[src/rtl/mult_div_unit.sv]
// rtl/mult_div_unit.sv - multi-cycle MIPS multiply/divide unit with HI/LO registers
module mult_div_unit #(
  parameter int WIDTH = 32
) (
  input  logic             Clk,
  input  logic             Reset,
  input  logic             start,
  input  logic [2:0]       op,
  input  logic [WIDTH-1:0] srcA,
  input  logic [WIDTH-1:0] srcB,
  output logic             busy,
  output logic             done,
  output logic [WIDTH-1:0] hi,
  output logic [WIDTH-1:0] lo
);

  localparam int CW = $clog2(WIDTH);

  localparam logic [1:0] ST_IDLE = 2'd0;
  localparam logic [1:0] ST_RUN  = 2'd1;
  localparam logic [1:0] ST_FIX  = 2'd2;

  localparam logic [2:0] OP_MULT  = 3'd0;
  localparam logic [2:0] OP_MULTU = 3'd1;
  localparam logic [2:0] OP_DIV   = 3'd2;
  localparam logic [2:0] OP_DIVU  = 3'd3;
  localparam logic [2:0] OP_MTHI  = 3'd4;
  localparam logic [2:0] OP_MTLO  = 3'd5;

  logic [1:0]         state_q,    state_d;
  logic [CW-1:0]      cnt_q,      cnt_d;
  logic               is_div_q,   is_div_d;
  logic               neg_res_q,  neg_res_d;   // negate product / quotient
  logic               neg_rem_q,  neg_rem_d;   // negate remainder
  logic               div_zero_q, div_zero_d;
  logic [WIDTH-1:0]   opnd_q,     opnd_d;      // multiplicand magnitude or divisor magnitude
  logic [WIDTH-1:0]   a_orig_q,   a_orig_d;    // raw dividend, needed for divide-by-zero result
  logic [2*WIDTH-1:0] acc_q,      acc_d;       // {partial product / remainder, multiplier / quotient}
  logic [WIDTH-1:0]   hi_q,       hi_d;
  logic [WIDTH-1:0]   lo_q,       lo_d;
  logic               done_q,     done_d;

  logic               is_signed;
  logic               is_arith;
  logic               a_neg;
  logic               b_neg;
  logic [WIDTH-1:0]   a_mag;
  logic [WIDTH-1:0]   b_mag;
  logic [WIDTH:0]     mul_sum;
  logic [WIDTH:0]     rem_sh;
  logic               div_ge;
  logic [WIDTH-1:0]   rem_diff;
  logic [WIDTH-1:0]   rem_next;
  logic [2*WIDTH-1:0] prod_fix;
  logic [WIDTH-1:0]   quot_fix;
  logic [WIDTH-1:0]   rem_fix;

  // Operand decode: magnitudes are WIDTH-bit unsigned, so |most-negative| is exact.
  always_comb begin
    is_signed = (op == OP_MULT) || (op == OP_DIV);
    is_arith  = (op == OP_MULT) || (op == OP_MULTU) || (op == OP_DIV) || (op == OP_DIVU);
    a_neg     = is_signed & srcA[WIDTH-1];
    b_neg     = is_signed & srcB[WIDTH-1];
    a_mag     = a_neg ? (~srcA + 1'b1) : srcA;
    b_mag     = b_neg ? (~srcB + 1'b1) : srcB;
  end

  // One shift-add multiply step and one restoring divide step, selected later by is_div_q.
  always_comb begin
    mul_sum  = {1'b0, acc_q[2*WIDTH-1:WIDTH]} + {1'b0, opnd_q & {WIDTH{acc_q[0]}}};
    rem_sh   = {acc_q[2*WIDTH-1:WIDTH], acc_q[WIDTH-1]};
    div_ge   = rem_sh >= {1'b0, opnd_q};
    rem_diff = rem_sh[WIDTH-1:0] - opnd_q;
    rem_next = div_ge ? rem_diff : rem_sh[WIDTH-1:0];
  end

  // Sign correction applied when committing results.
  always_comb begin
    prod_fix = neg_res_q ? (~acc_q + 1'b1) : acc_q;
    quot_fix = neg_res_q ? (~acc_q[WIDTH-1:0] + 1'b1) : acc_q[WIDTH-1:0];
    rem_fix  = neg_rem_q ? (~acc_q[2*WIDTH-1:WIDTH] + 1'b1) : acc_q[2*WIDTH-1:WIDTH];
  end

  // Next-state logic for the IDLE -> RUN -> FIX sequencer and HI/LO.
  always_comb begin
    state_d    = state_q;
    cnt_d      = cnt_q;
    is_div_d   = is_div_q;
    neg_res_d  = neg_res_q;
    neg_rem_d  = neg_rem_q;
    div_zero_d = div_zero_q;
    opnd_d     = opnd_q;
    a_orig_d   = a_orig_q;
    acc_d      = acc_q;
    hi_d       = hi_q;
    lo_d       = lo_q;
    done_d     = 1'b0;

    case (state_q)
      ST_IDLE: begin
        if (start) begin
          if (is_arith) begin
            is_div_d   = (op == OP_DIV) || (op == OP_DIVU);
            div_zero_d = (srcB == '0);
            a_orig_d   = srcA;
            cnt_d      = '0;
            state_d    = ST_RUN;
            if ((op == OP_DIV) || (op == OP_DIVU)) begin
              neg_res_d = a_neg ^ b_neg;
              neg_rem_d = a_neg;
              opnd_d    = b_mag;
              acc_d     = {{WIDTH{1'b0}}, a_mag};
            end else begin
              neg_res_d = a_neg ^ b_neg;
              neg_rem_d = 1'b0;
              opnd_d    = a_mag;
              acc_d     = {{WIDTH{1'b0}}, b_mag};
            end
          end else if (op == OP_MTHI) begin
            hi_d = srcA;
          end else if (op == OP_MTLO) begin
            lo_d = srcA;
          end
        end
      end

      ST_RUN: begin
        if (is_div_q) begin
          acc_d = {rem_next, acc_q[WIDTH-2:0], div_ge};
        end else begin
          acc_d = {mul_sum, acc_q[WIDTH-1:1]};
        end
        cnt_d = cnt_q + 1'b1;
        if (cnt_q == CW'(WIDTH - 1)) begin
          state_d = ST_FIX;
        end
      end

      ST_FIX: begin
        if (!is_div_q) begin
          hi_d = prod_fix[2*WIDTH-1:WIDTH];
          lo_d = prod_fix[WIDTH-1:0];
        end else if (div_zero_q) begin
          hi_d = a_orig_q;
          lo_d = '1;
        end else begin
          hi_d = rem_fix;
          lo_d = quot_fix;
        end
        done_d  = 1'b1;
        cnt_d   = '0;
        state_d = ST_IDLE;
      end

      default: begin
        state_d = ST_IDLE;
      end
    endcase
  end

  // State registers; reset aborts any operation in flight.
  always_ff @(posedge Clk or posedge Reset) begin
    if (Reset) begin
      state_q    <= ST_IDLE;
      cnt_q      <= '0;
      is_div_q   <= 1'b0;
      neg_res_q  <= 1'b0;
      neg_rem_q  <= 1'b0;
      div_zero_q <= 1'b0;
      opnd_q     <= '0;
      a_orig_q   <= '0;
      acc_q      <= '0;
      hi_q       <= '0;
      lo_q       <= '0;
      done_q     <= 1'b0;
    end else begin
      state_q    <= state_d;
      cnt_q      <= cnt_d;
      is_div_q   <= is_div_d;
      neg_res_q  <= neg_res_d;
      neg_rem_q  <= neg_rem_d;
      div_zero_q <= div_zero_d;
      opnd_q     <= opnd_d;
      a_orig_q   <= a_orig_d;
      acc_q      <= acc_d;
      hi_q       <= hi_d;
      lo_q       <= lo_d;
      done_q     <= done_d;
    end
  end

  assign busy = (state_q != ST_IDLE);
  assign done = done_q;
  assign hi   = hi_q;
  assign lo   = lo_q;

endmodule

[config.mk]
export PLATFORM = asap7
export DESIGN_NAME = mult_div_unit
export DESIGN_NICKNAME = d
export VERILOG_FILES = /design/src/rtl/mult_div_unit.sv
export SDC_FILE = /design/constraint.sdc
export NUM_CORES = 1
export LEC_CHECK = 0
export ABC_AREA = 0
export BUFFER_PORTS_ARGS = -buffer_cell BUFx2_ASAP7_75t_R
export CORE_ASPECT_RATIO = 1.2
export CORE_MARGIN = 2.5
export CORE_UTILIZATION = 42
export CORNER = TC
export CTS_BUF_LIST = BUFx8_ASAP7_75t_R
export DETAILED_ROUTE_END_ITERATION = 8
export HOLD_SLACK_MARGIN = 3.0
export PLACE_DENSITY = 0.65
export SLEW_MARGIN = 20
export SYNTH_ARGS = -nofsm -noshare
export SYNTH_HDL_FRONTEND = slang
export SYNTH_SLANG_ARGS = --single-unit
[constraint.sdc]
# times in ps, capacitances in fF
create_clock -name Clk -period 760 [get_ports Clk]
set_input_delay 76 -clock Clk [delete_from_list [all_inputs] [get_ports Clk]]
set_output_delay 76 -clock Clk [all_outputs]
set_load 3 [all_outputs]
After elaboration in Yosys (flattened, before gate mapping)
Cells that the tools add are included.

$add $sub $neg: 8. Magnitude comparators: 1. Equality and inequality tests: 15. Muxes and demuxes: 34. Bitwise logic cells: 9. Reductions and logical operators: 18.

Operator list (count): 2-to-1 mux 32 bit (18); 2-to-1 mux 64 bit (4); adder 32 x 1 -> 32 bit, second input constant (4); inverter 32 bit (4); case mux 32 bit (2 select lines) (2); case mux 64 bit (2 select lines) (1); adder 64 x 1 -> 64 bit, second input constant (1); inverter 64 bit (1); adder 32 x 32 -> 33 bit (1); >= comparator 33 x 32 -> 1 bit (1); AND 32 bit (1); zero test 32 bit (1); subtractor 32 bit (1); case mux 5 bit (3 select lines) (1); inequality test 2 bit, second input constant (7); AND reduction 3 bit (4); 2-to-1 mux 5 bit (2); == test 3 x 2 -> 1 bit, second input constant (2); == test 3 bit, second input constant (2); 2-to-1 mux 2 bit (3); nonzero test 2 bit (3); adder 5 x 1 -> 5 bit, second input constant (1); == test 5 bit, second input constant (1); logical OR 1 bit (5); 12 further kinds (14).

Bits in registers: 204. Input bits: 70. Output and inout port bits: 66. Word-level logic and storage cells: 97.

Longest topological paths before layout
Gate-level depths: netlist of the first run.

Word-level depth: 8. Gate-level depth with buffers: 18. Gate-level depth less buffers: 12.

Worst setup path before layout of the first run
OpenSTA, ideal clock, no wires.

Kind: flip-flop to flip-flop. Start point: register acc_q[0]. End point: register acc_q[63]. Setup time: 21.8 ps. Data arrival time: 603.6 ps. Data required time: 738.2 ps. Setup slack: 134.6 ps. Stages on the path, launching flop included: 19. Path buffers: 6. Clock period less this slack: 625.4 ps. Path through: DFFASRHQNx1 > BUFx3 > BUFx2 > BUFx2 > BUFx2 > BUFx2 > BUFx2 > OR2x2 > FAx1 > INVx1 > OR4x1 > OA21x2 > AO21x1 > AO21x1 > AND3x1 > OAI21x1 > AO211x2 > AO221x1 > AO32x1.

Cells in the longest elaborated chain, start to end: 4.

Ends and longest elaborated chain: start: declaration (RTL line 38) `logic [2*WIDTH-1:0] acc_q, acc_d;`; start signal: assignment (RTL line 172) `acc_q <= '0;`; start signal: assignment (RTL line 185) `acc_q <= acc_d;`; AND 32 bit (RTL line 70) `mul_sum = {1'b0, acc_q[2*WIDTH-1:WIDTH]} + {1'b0, opnd_q & {WIDTH{acc_q[0]}}};`; adder 32 x 32 -> 33 bit (RTL line 70); 2-to-1 mux 64 bit (RTL line 128) `if (is_div_q) begin`; case mux 64 bit (2 select lines) (RTL line 99) `case (state_q)`.

Every way passes these cells. A chain may end at the register's enable or synchronous reset.

Worst setup path after layout of the first run
Start point: register acc_q[51]. End point: register acc_q[61].

Cells in the longest elaborated chain, start to end: 4. Elaborated cells on any way between the ends: 6. Those cells by class: 2 x add/sub; 1 x order compare; 3 x mux.

Ends and longest elaborated chain: subtractor 32 bit / >= comparator 33 x 32 -> 1 bit (equally long branches) (RTL line 73, 72); 2-to-1 mux 32 bit (RTL line 74) `rem_next = div_ge ? rem_diff : rem_sh[WIDTH-1:0];`; 2-to-1 mux 64 bit (*) (RTL line 128); case mux 64 bit (2 select lines) (*) (RTL line 99).

Every way passes the cells marked *; elsewhere a longest branch is shown, timed or not.

==> impl_metrics.yaml, run 1 <==
outcome:
  status: "finished clean"
power_and_ir_drop:
  design_power_total_mw: 4.060
  maximum_vdd_drop_v: 0.003080
  p_switching_mw: 1.789
  seq_power_share: 0.211
  power.switching_fraction: 0.4407
  leakage_nw: 250.7
  power.share.clock: 0.074
  p_int_mw: 2.271
  powerDensity_mw_per_mm2: 11890
  p_comb_frac: 0.715
finish:
  finalNetCount: 2861
  final_layout_size_suffix_gt1_frac: 0.3819
  multiInputGateArea_um2: 217.1
  non_filler_instance_count_after_layout: 3085
  num-fill-cells: 3828
  diodes: 0
  sequential_cell_area_um2: 77.33
  syn_to_final_growth_pct: 7.041
drt:
  residual_drc: 0
  ant_nets: 0
  drt_first_iter_violations: 774
  routed_wire_length_per_instance_um: 3.259
  route.detailed.vias_per_inst: 8.631
  via_count: 26630
  detailedRoute.firstPassIterationCount: 4
  finalWirelength_mm: 10.06
timing:
  finalSetupViolations: 0
  timing.hold.ws_ps: 18.01
  finalWorstPathRequiredPeriod_ps: 581.2
  setup_repair_after_global_routing_missed_its_margin: "false"
  max_clock_freq_mhz: 1720
  period_share: 0.7648
  count_of_endpoints_failing_hold_in_the_final_timing_report: 0
  slew_violations: 0
  tightest_slew_ps: 266.9
  timing.setup.tns_ps: 0
  slew-limit-headroom: 0.1660
  fin_worst_skew_ps: 10.35
critical_path:
  max_stage_delay_ps: 114
  cp_slowest_cell: "DFFASRHQNx1_ASAP7_75t_R"
  timing_worst_setup_path_type: "flip-flop to flip-flop"
  timing.critical_path.cells: "INVx1, AO22x1, AO32x1, AO21x1, AO221x1, OR2x2, OA211x2, AO221x1, AO32x1"
  timing.critical_path.arrival_ps: 664
  worstPathBufferInverterCount: 1
  path_max_fanout: 26
  cpLargestDelayFamily: "compound AO/OA/AOI/OAI gates"
  worst_setup_start_kind: "flip-flop"
  end_kind: "flip-flop"
  critPathRequiredTime_ps: 843
clocking:
  cts_buf_count: 28
  postCtsSetupRepairBufs: 0
  clock_sinks: 204
  worstSkewPairLatency_ps: 94
  clkSlewWorstSetupHoldPaths_ps: 16
  root_buffer: "BUFx8_ASAP7_75t_R"
  max-clock-path-buffers: 3
  tritoncts: "built"
  htree_num_levels: 1
place:
  cell_count_post_placement: 3032
  place.port_buffers: 135
  final_weighted_congestion_in_routability_driven_placement: 0.6219
  dp.final_hpwl_mm: 7.605
yosys:
  syn_avg_cell_area_um2: 0.1227
  simple_gate_share_of_the_synthesized_area: 0.2438
  yosysWarnings: 1
  synth_cell_type_count: 41
  synthesized_area_fraction_occupied_by_ao_oa_aoi_and_oai_cells: 0.2820
  ys_dominant_reg_cell: "DFFASRHQNx1_ASAP7_75t_R"
  synth_cells: 2601
  async_reset_ff_frac: 1.000
  synthXorXnorAreaFrac: 0.1437
  ys_seq_elements: 204
  post_synth_instance_area_um2: 319.1
  seq_area_frac_synth: 0.2423
  synth_comb_area_leader: "compound AO/OA/AOI/OAI gates"
  synth_fa_ha_area_frac: 0.01074
die:
  fp.dieH_um: 35.19
  start_util: 0.4240
  core_area_um2: 752.5
  rows: 111
  dieArea_mm2: 0.001062
  io-pin-count: 136
  die_w_um: 30.16
min_path:
  worst_hold_path_type: "primary input to flip-flop"
grt:
  pin_count_of_the_biggest_net_entering_global_routing: 85
  grt_pass1_wl_mm: 14.27
  grt_pass1_vias: 22690
  globalRoute.totalOverflow: 0
  grt_use_total: 0.1090
flow_run:
  cap_viol_max_count: 0
==> registers in the layout, indices dropped and copies added (netlist names) <==
name / flops
neg_res_q: 1
div_zero_q: 1
acc_q: 64
neg_rem_q: 1
cnt_q: 5
done: 1
opnd_q: 32
lo: 32
is_div_q: 1
a_orig_q: 32
hi: 32
state_q: 2
==> logic make-up (layout without fill, tap and decap cells) <==
family	count (synthesis)	in the layout
compound gates	815	815
fa+ha+maj	25	25
buf+inv	415	418
other cells	1	204
xor+xnor	286	286
simple gates	855	855
flops	204	204
==> layout make-up <==
type,instances,area share
multi-input combinational,1981,0.6356
clock buffer,37,0.01895
clock inverter,11,0.002518
inverter,198,0.02557
tap,278,0.02373
tie,204,0.02612
sequential,204,0.2264
timing repair buffer,172,0.04115
==> routing by layer <==
metal  global-route usage  wire [um]  up-vias  share of wire
M2                 0.2261       3231    15110           0.32
M5                0.02648        369        6          0.037
M1                      -          -     9253              -
M6               0.003123         30        6         0.0030
M3                 0.2381       5216     2020           0.52
M7               0.001625         17        -         0.0017
M4                0.03211       1191      234           0.12
==> per-stage QoR <==
step | setup WS [ps] | area, um^2 | util
after CTS | 189.6 | 340.3 | 0.4523
after detailed placement | 190.7 | 333.0 | 0.4425
after global placement | 199.1 | 333.0 | 0.4425
final | 178.8 | 341.6 | 0.4539
after floorplan | 124.6 | 328.0 | -
after global routing | 167.6 | 341.6 | 0.4539
==> power by group through the flow <==
stage / clock, mW / sequential [mW] / combinational (mW)
final: 0.299 / 0.858 / 2.90
after detailed placement: 0 / 0.857 / 2.86
after global placement: 0 / 0.852 / 2.85
after global routing: 0.312 / 0.868 / 2.99
after floorplan: 0 / 0.687 / 2.66
after CTS: 0.299 / 0.850 / 2.87
==> worst paths after layout <==
path | startpoint | end | slack [ps] | depth (start not counted)
max | acc_q[51]$_DFFE_PP0P_ | acc_q[61]$_DFFE_PP0P_ | 179 | 9
min | srcA[4] | a_orig_q[4]$_DFFE_PP0P_ | 18 | 2
max reg2reg | acc_q[51]$_DFFE_PP0P_ | acc_q[61]$_DFFE_PP0P_ | 179 | 9
min reg2reg | a_orig_q[12]$_DFFE_PP0P_ | a_orig_q[12]$_DFFE_PP0P_ | 69 | 2
max in group asynchronous | Reset | lo[1]$_DFFE_PP0P_ | 532 | 4
min in group asynchronous | Reset | lo[16]$_DFFE_PP0P_ | 24 | 3
==> cells in the final DEF (no fill, tap or decap), types with 23 or more instances in the layout <==
master                   count
AO32x1_ASAP7_75t_R          31
BUFx2_ASAP7_75t_R          136
NAND2x1_ASAP7_75t_R        209
AO21x1_ASAP7_75t_R         275
NOR2x1_ASAP7_75t_R         113
XOR2x2_ASAP7_75t_R          23
OA21x2_ASAP7_75t_R         146
BUFx3_ASAP7_75t_R           29
AND3x1_ASAP7_75t_R          92
BUFx8_ASAP7_75t_R           37
XNOR2x2_ASAP7_75t_R        263
AOI22x1_ASAP7_75t_R         33
AO221x1_ASAP7_75t_R         34
INVx1_ASAP7_75t_R          202
OR4x1_ASAP7_75t_R           28
OA211x2_ASAP7_75t_R        148
OR2x2_ASAP7_75t_R           66
AND4x1_ASAP7_75t_R          31
DFFASRHQNx1_ASAP7_75t_R    204
TIEHIx1_ASAP7_75t_R        204
OR3x1_ASAP7_75t_R          105
AND2x2_ASAP7_75t_R         157
AOI21x1_ASAP7_75t_R         56
OAI21x1_ASAP7_75t_R         39
MAJx2_ASAP7_75t_R           23
==> synthesized netlist by cell type (28+ instances only) <==
library cell             instances  area [um^2]
AOI22x1_ASAP7_75t_R             33        4.811
AO221x1_ASAP7_75t_R             34        4.957
NOR2x1_ASAP7_75t_R             113        9.885
OR4x1_ASAP7_75t_R               28        2.858
NAND2x1_ASAP7_75t_R            209        18.28
AO32x1_ASAP7_75t_R              31        3.616
OR2x2_ASAP7_75t_R               66        5.774
BUFx2_ASAP7_75t_R              209        15.24
OAI21x1_ASAP7_75t_R             39        4.549
AND3x1_ASAP7_75t_R              92        8.048
AND4x1_ASAP7_75t_R              31        3.164
AO21x1_ASAP7_75t_R             276        24.14
OR3x1_ASAP7_75t_R              105        9.185
OA21x2_ASAP7_75t_R             146        14.90
OA211x2_ASAP7_75t_R            148        17.26
XNOR2x2_ASAP7_75t_R            263        42.18
INVx1_ASAP7_75t_R              198        8.661
AND2x2_ASAP7_75t_R             157        13.73
DFFASRHQNx1_ASAP7_75t_R        204        77.33
AOI21x1_ASAP7_75t_R             56        6.532
==> timing repair <==
action	4_1_cts	5_1_grt
hold buffers	0	1
gates resized for setup	0	0
endpoints found under the hold margin	0	4
Note: power is estimated with default switching activity, not from simulation.
==> run 2: changes to the inputs <==
==> constraint.sdc (replaced) <==
# times in ps, capacitances in fF
create_clock -name Clk -period 590 [get_ports Clk]
set_input_delay 59 -clock Clk [delete_from_list [all_inputs] [get_ports Clk]]
set_output_delay 59 -clock Clk [all_outputs]
set_load 3 [all_outputs]
==> impl_metrics.yaml, run 2 (same netlist as run 1, synthesis figures left out) <==
power_and_ir_drop:
  p_comb_frac: 0.733
  power.share.clock: 0.072
  p_int_mw: 2.964
  powerDensity_mw_per_mm2: 15290
  power.switching_fraction: 0.4399
  leakage_nw: 255.9
  maximum_vdd_drop_v: 0.004218
  p_switching_mw: 2.328
  seq_power_share: 0.195
critical_path:
  path_max_fanout: 69
  crit-reg2reg-capture: "acc_q[56]$_DFFE_PP0P_"
  worst_setup_start_kind: "flip-flop"
  critical_path.reg2reg.startpoint: "acc_q[0]$_DFFE_PP0P_"
  critPathRequiredTime_ps: 660
  timing.reg2reg.setup_slack_ps: -7
  ff2ff_path_depth: 11
  end_kind: "flip-flop"
  timing.critical_path.arrival_ps: 667
  timing_worst_setup_path_type: "flip-flop to flip-flop"
clocking:
  worstSkewPairLatency_ps: 90
  cts_buf_count: 29
  root_buffer: "BUFx8_ASAP7_75t_R"
  tritoncts: "built"
  postCtsSetupRepairBufs: 0
  max-clock-path-buffers: 3
  clkSlewWorstSetupHoldPaths_ps: 15
  clock_sinks: 204
  htree_num_levels: 1
  cts_resized: 0
drt:
  via_count: 26770
  m3RoutedLength_mm: 5.059
  finalWirelength_mm: 10.12
  highest_layer: "M7"
  total_m4_wirelength_after_detailed_routing_mm: 1.270
  residual_drc: 0
  routedLengthm2_mm: 3.217
  routed_wire_length_per_instance_um: 3.216
  route.detailed.vias_per_inst: 8.510
  detailedRoute.firstPassIterationCount: 4
  drt_first_iter_violations: 752
  ant_nets: 0
die:
  fp.dieH_um: 35.19
  start_util: 0.4240
  core_area_um2: 752.5
  io-pin-count: 136
  die_w_um: 30.16
  rows: 111
  dieArea_mm2: 0.001062
timing:
  slew-limit-headroom: 0.2402
  max_clock_freq_mhz: 1675
  fin_worst_skew_ps: 6.627
  period_share: 1.012
  finalSetupViolations: 1
  tightest_slew_ps: 243.1
  final.setup.worst_slack_ps: -6.967
  count_of_endpoints_failing_hold_in_the_final_timing_report: 0
  setup_repair_after_global_routing_missed_its_margin: "false"
  slew_violations: 0
  finalWorstPathRequiredPeriod_ps: 597.0
grt:
  grt_pass1_vias: 22930
  grt_use_total: 0.1094
  pin_count_of_the_biggest_net_entering_global_routing: 76
  globalRoute.totalOverflow: 0
  grt_pass1_wl_mm: 14.34
finish:
  layout_common_cells: "AO21x1_ASAP7_75t_R, XNOR2x2_ASAP7_75t_R, NAND2x1_ASAP7_75t_R"
  final_common_cell: "AO21x1_ASAP7_75t_R"
  largest_register_ffs: 64
  num-fill-cells: 3886
  diodes: 0
  final_layout_size_suffix_gt1_frac: 0.3937
  syn_to_final_growth_pct: 8.462
  non_filler_instance_count_after_layout: 3146
  register_bank_with_the_most_flops: "acc_q"
  finalNetCount: 2918
min_path:
  worst_hold_path_type: "primary input to async pin"
outcome:
  status: "finished with violations"
  failing_checks: "setup timing"
place:
  final_weighted_congestion_in_routability_driven_placement: 0.6400
  cell_count_post_placement: 3071
  place.port_buffers: 135
  placement.setup.worst_slack_ps: 61.60
  dp.final_hpwl_mm: 7.688
flow_run:
  cap_viol_max_count: 0
## run 2: power groups by stage
stage	clock [mW]	sequential [mW]	combinational, mW
2_1_floorplan	0	0.882	3.43
3_3_place_gp	0	1.03	3.80
3_5_place_dp	0	1.03	3.82
4_1_cts	0.381	1.02	3.84
5_1_grt	0.398	1.04	4.00
6_report	0.380	1.03	3.88
## run 2: stage by stage
stage / utilization / power, mW / instance area, um^2 / setup TNS [ps] / hold slack (ps)
final: 0.4599 / 5.292 / 346.1 / -6.967 / 10.21
after global routing: 0.4599 / 5.440 / 346.1 / 0 / 4.053
after CTS: 0.4590 / 5.244 / 345.4 / 0 / 3.222
after detailed placement: 0.4478 / 4.857 / 337.0 / 0 / 66.38
after global placement: 0.4469 / 4.831 / 336.3 / 0 / 64.03
after floorplan: - / 4.314 / 328.1 / 0 / 65.32
## run 2: cell type report
class | instances | area [um^2] | share of cell area
tie | 204 | 8.923 | 0.02578
sequential | 204 | 77.33 | 0.2234
clock buffer | 35 | 6.124 | 0.01769
multi-input combinational | 1981 | 217.1 | 0.6272
tap | 278 | 8.106 | 0.02342
inverter | 198 | 8.748 | 0.02527
clock inverter | 18 | 0.9914 | 0.002864
timing repair buffer | 228 | 18.79 | 0.05430
## run 2: worst max path at each step
stage	from	to	slack [ps]	cells after the start
6_report	acc_q[0]$_DFFE_PP0P_	acc_q[56]$_DFFE_PP0P_	-7	11
5_1_grt	acc_q[0]$_DFFE_PP0P_	acc_q[56]$_DFFE_PP0P_	8	11
4_1_cts	acc_q[0]$_DFFE_PP0P_	acc_q[56]$_DFFE_PP0P_	64	11
3_5_place_dp	acc_q[0]$_DFFE_PP0P_	acc_q[56]$_DFFE_PP0P_	62	11
3_3_place_gp	acc_q[0]$_DFFE_PP0P_	acc_q[56]$_DFFE_PP0P_	77	11
2_1_floorplan	acc_q[0]$_DFFE_PP0P_	acc_q[63]$_DFFE_PP0P_	2	18
## run 2: timing repair
item / in CTS / in global routing
endpoints found under the setup margin: 0 / 0
hold buffers: 18 / 2
hold endpoints to repair: 39 / 2
## run 2: critical path: stages, from the launching register on
cell and delay (ps):
DFFASRHQNx1_ASAP7_75t_R 72, BUFx6f_ASAP7_75t_R 39, INVx1_ASAP7_75t_R 101, AOI21x1_ASAP7_75t_R 42
AO32x1_ASAP7_75t_R 40, AOI21x1_ASAP7_75t_R 38, NOR3x1_ASAP7_75t_R 24, OA211x2_ASAP7_75t_R 34
OR3x1_ASAP7_75t_R 37, AO21x1_ASAP7_75t_R 27, XOR2x2_ASAP7_75t_R 33, AO221x1_ASAP7_75t_R 27
## run 2: per-layer routing
layer	track usage	up-vias
M7	0.0004717	-
M6	0	2
M5	0.03737	8
M4	0.03098	313
M3	0.2313	2169
M2	0.2305	14910
M1	-	9371
==> run 3: changes to the inputs <==
--- a/config.mk
+++ b/config.mk
@@ -14,6 +14,7 @@
 export CTS_BUF_LIST = BUFx8_ASAP7_75t_R
 export DETAILED_ROUTE_END_ITERATION = 8
 export HOLD_SLACK_MARGIN = 3.0
+export MAX_ROUTING_LAYER = M5
 export PLACE_DENSITY = 0.65
 export SLEW_MARGIN = 20
 export SYNTH_ARGS = -nofsm -noshare
==> impl_metrics.yaml, run 3 (same netlist as run 1, synthesis figures left out) <==
die:
  fp.dieH_um: 35.19
  die_w_um: 30.16
  rows: 111
  core_area_um2: 752.5
  io-pin-count: 136
  dieArea_mm2: 0.001062
  start_util: 0.4240
timing:
  period_share: 0.9499
  tightest_slew_ps: 232.5
  slew_violations: 0
  setup_repair_after_global_routing_missed_its_margin: "false"
  slew-limit-headroom: 0.2735
  timing.setup.tns_ps: 0
  finalSetupViolations: 0
  fin_worst_skew_ps: 9.956
  count_of_endpoints_failing_hold_in_the_final_timing_report: 0
  timing.hold.ws_ps: 8.550
  max_clock_freq_mhz: 1784
  finalWorstPathRequiredPeriod_ps: 560.5
finish:
  register_bank_with_the_most_flops: "acc_q"
  largest_register_ffs: 64
  syn_to_final_growth_pct: 9.115
  diodes: 0
  num-fill-cells: 3841
  multiInputGateArea_um2: 217.1
  final_common_cell: "AO21x1_ASAP7_75t_R"
  finalNetCount: 2930
  layout_common_cells: "AO21x1_ASAP7_75t_R, XNOR2x2_ASAP7_75t_R, NAND2x1_ASAP7_75t_R"
  sequential_cell_area_um2: 77.33
  final_layout_size_suffix_gt1_frac: 0.3973
  finalCoreUtilization: 0.4627
grt:
  grt_pass1_wl_mm: 14.41
  grt_use_total: 0.1425
  grt_pass1_vias: 22910
  pin_count_of_the_biggest_net_entering_global_routing: 99
  globalRoute.totalOverflow: 0
critical_path:
  critical_path.reg2reg.startpoint: "acc_q[0]$_DFFE_PP0P_"
  max_stage_delay_ps: 72
  worst_setup_start_kind: "flip-flop"
  timing.reg2reg.setup_slack_ps: 30
  end_kind: "flip-flop"
  worst_setup_path_startpoint: "acc_q[0]$_DFFE_PP0P_"
  timing.critical_path.arrival_ps: 628
  cpLargestDelayFamily: "compound AO/OA/AOI/OAI gates"
  path_common_cell: "AOI21x1_ASAP7_75t_R"
  timing.critical_path.cells: "BUFx6f, INVx2, AOI21x1, AO32x1, AOI21x1, NOR3x1, OA211x2, OR3x1, AO21x1, XOR2x2, AO221x1"
  timing_worst_setup_path_type: "flip-flop to flip-flop"
  crit-reg2reg-capture: "acc_q[56]$_DFFE_PP0P_"
  ff2ff_path_depth: 11
  worstPathBufferInverterCount: 2
  cp_slowest_cell: "DFFASRHQNx1_ASAP7_75t_R"
  path_max_fanout: 69
  critPathRequiredTime_ps: 657
drt:
  routed_wire_length_per_instance_um: 3.231
  ant_nets: 0
  detailedRoute.firstPassIterationCount: 5
  residual_drc: 0
  finalWirelength_mm: 10.19
  route.detailed.vias_per_inst: 8.524
  via_count: 26890
  drt_first_iter_violations: 804
clocking:
  worstSkewPairLatency_ps: 93
  tritoncts: "built"
  root_buffer: "BUFx8_ASAP7_75t_R"
  htree_num_levels: 1
  clock_sinks: 204
  cts_buf_count: 28
  clkSlewWorstSetupHoldPaths_ps: 16
  max-clock-path-buffers: 3
place:
  final_weighted_congestion_in_routability_driven_placement: 0.7196
  dp.final_hpwl_mm: 7.706
  place.port_buffers: 135
power_and_ir_drop:
  maximum_vdd_drop_v: 0.005155
  leakage_nw: 259.1
  powerDensity_mw_per_mm2: 15280
flow_run:
  cap_viol_max_count: 0
min_path:
  hold-path-endpoint: "a_orig_q[17]$_DFFE_PP0P_"
  hold_path.startpoint: "srcA[17]"
  hold_path_depth: 2
  worst_hold_path_type: "primary input to flip-flop"
outcome:
  status: "finished clean"
==> run 3: cell count changes in the layout (fill, tap and decap cells not counted), moves of 2 or more <==
cell and delta:
BUFx2_ASAP7_75t_R +6, INVx1_ASAP7_75t_R -5, BUFx6f_ASAP7_75t_R +3, BUFx24_ASAP7_75t_R +2, BUFx3_ASAP7_75t_R +2
==> run 3: worst register-to-register path, stage by stage (launching register included) <==
cell and delay (ps):
DFFASRHQNx1_ASAP7_75t_R 72, BUFx6f_ASAP7_75t_R 41, INVx2_ASAP7_75t_R 125, AOI21x1_ASAP7_75t_R 38, AO32x1_ASAP7_75t_R 38, AOI21x1_ASAP7_75t_R 37
NOR3x1_ASAP7_75t_R 25, OA211x2_ASAP7_75t_R 35, OR3x1_ASAP7_75t_R 36, AO21x1_ASAP7_75t_R 27, XOR2x2_ASAP7_75t_R 33, AO221x1_ASAP7_75t_R 28
==> run 3: how the worst max path moves through the flow <==
stage | slack [ps] | endpoint | cells after the start
2_1_floorplan | 2 | acc_q[63]$_DFFE_PP0P_ | 18
3_3_place_gp | 76 | acc_q[59]$_DFFE_PP0P_ | 10
6_report | 30 | acc_q[56]$_DFFE_PP0P_ | 11
4_1_cts | 65 | acc_q[56]$_DFFE_PP0P_ | 11
5_1_grt | 33 | acc_q[56]$_DFFE_PP0P_ | 11
3_5_place_dp | 68 | acc_q[59]$_DFFE_PP0P_ | 10
==> run 3: timing repair <==
action / 4_1_cts / 5_1_grt
setup buffers: 0 / 0
endpoints found under the setup margin: 0 / 1
hold buffers: 24 / 2
resized for setup: 0 / 1
hold endpoints to repair: 33 / 18
==> run 3: layout make-up <==
class / count / area share
Tap cell: 278 / 0.02328
Tie cell: 204 / 0.02563
Clock buffer: 36 / 0.01809
Multi-Input combinational cell: 1981 / 0.6235
Timing Repair Buffer: 241 / 0.05933
Clock inverter: 13 / 0.002931
Inverter: 198 / 0.02517
Sequential cell: 204 / 0.2221
==> run 3: where the power goes <==
group / switching (mW) / total [mW] / internal [mW]
registers: 0.310 / 1.04 / 0.727
logic: 1.86 / 3.90 / 2.04
clock network: 0.175 / 0.387 / 0.212
total: 2.35 / 5.32 / 2.97
==> run 3: routing by layer <==
layer / vias up / wire length (um) / global-route usage
M7: - / 0 / -
M6: 0 / 0 / -
M5: 0 / 423 / 0.02790
M4: 278 / 1243 / 0.02786
M3: 2165 / 5236 / 0.2388
M2: 15060 / 3290 / 0.2335
M1: 9393 / - / -
==> run 3: stage by stage <==
| stage | power, mW | cells | setup WS, ps | instance area [um^2] |
|---|---|---|---|---|
| finish | 5.322 | 3155 | 29.54 | 348.2 |
| detailed placement | 4.863 | 3074 | 68.40 | 337.3 |
| global route | 5.452 | 3155 | 32.88 | 348.2 |
| CTS | 5.255 | 3147 | 65.31 | 346.4 |
| floorplan | 4.314 | 2804 | 2.281 | 328.1 |
| global placement | 4.829 | 3066 | 75.77 | 336.2 |
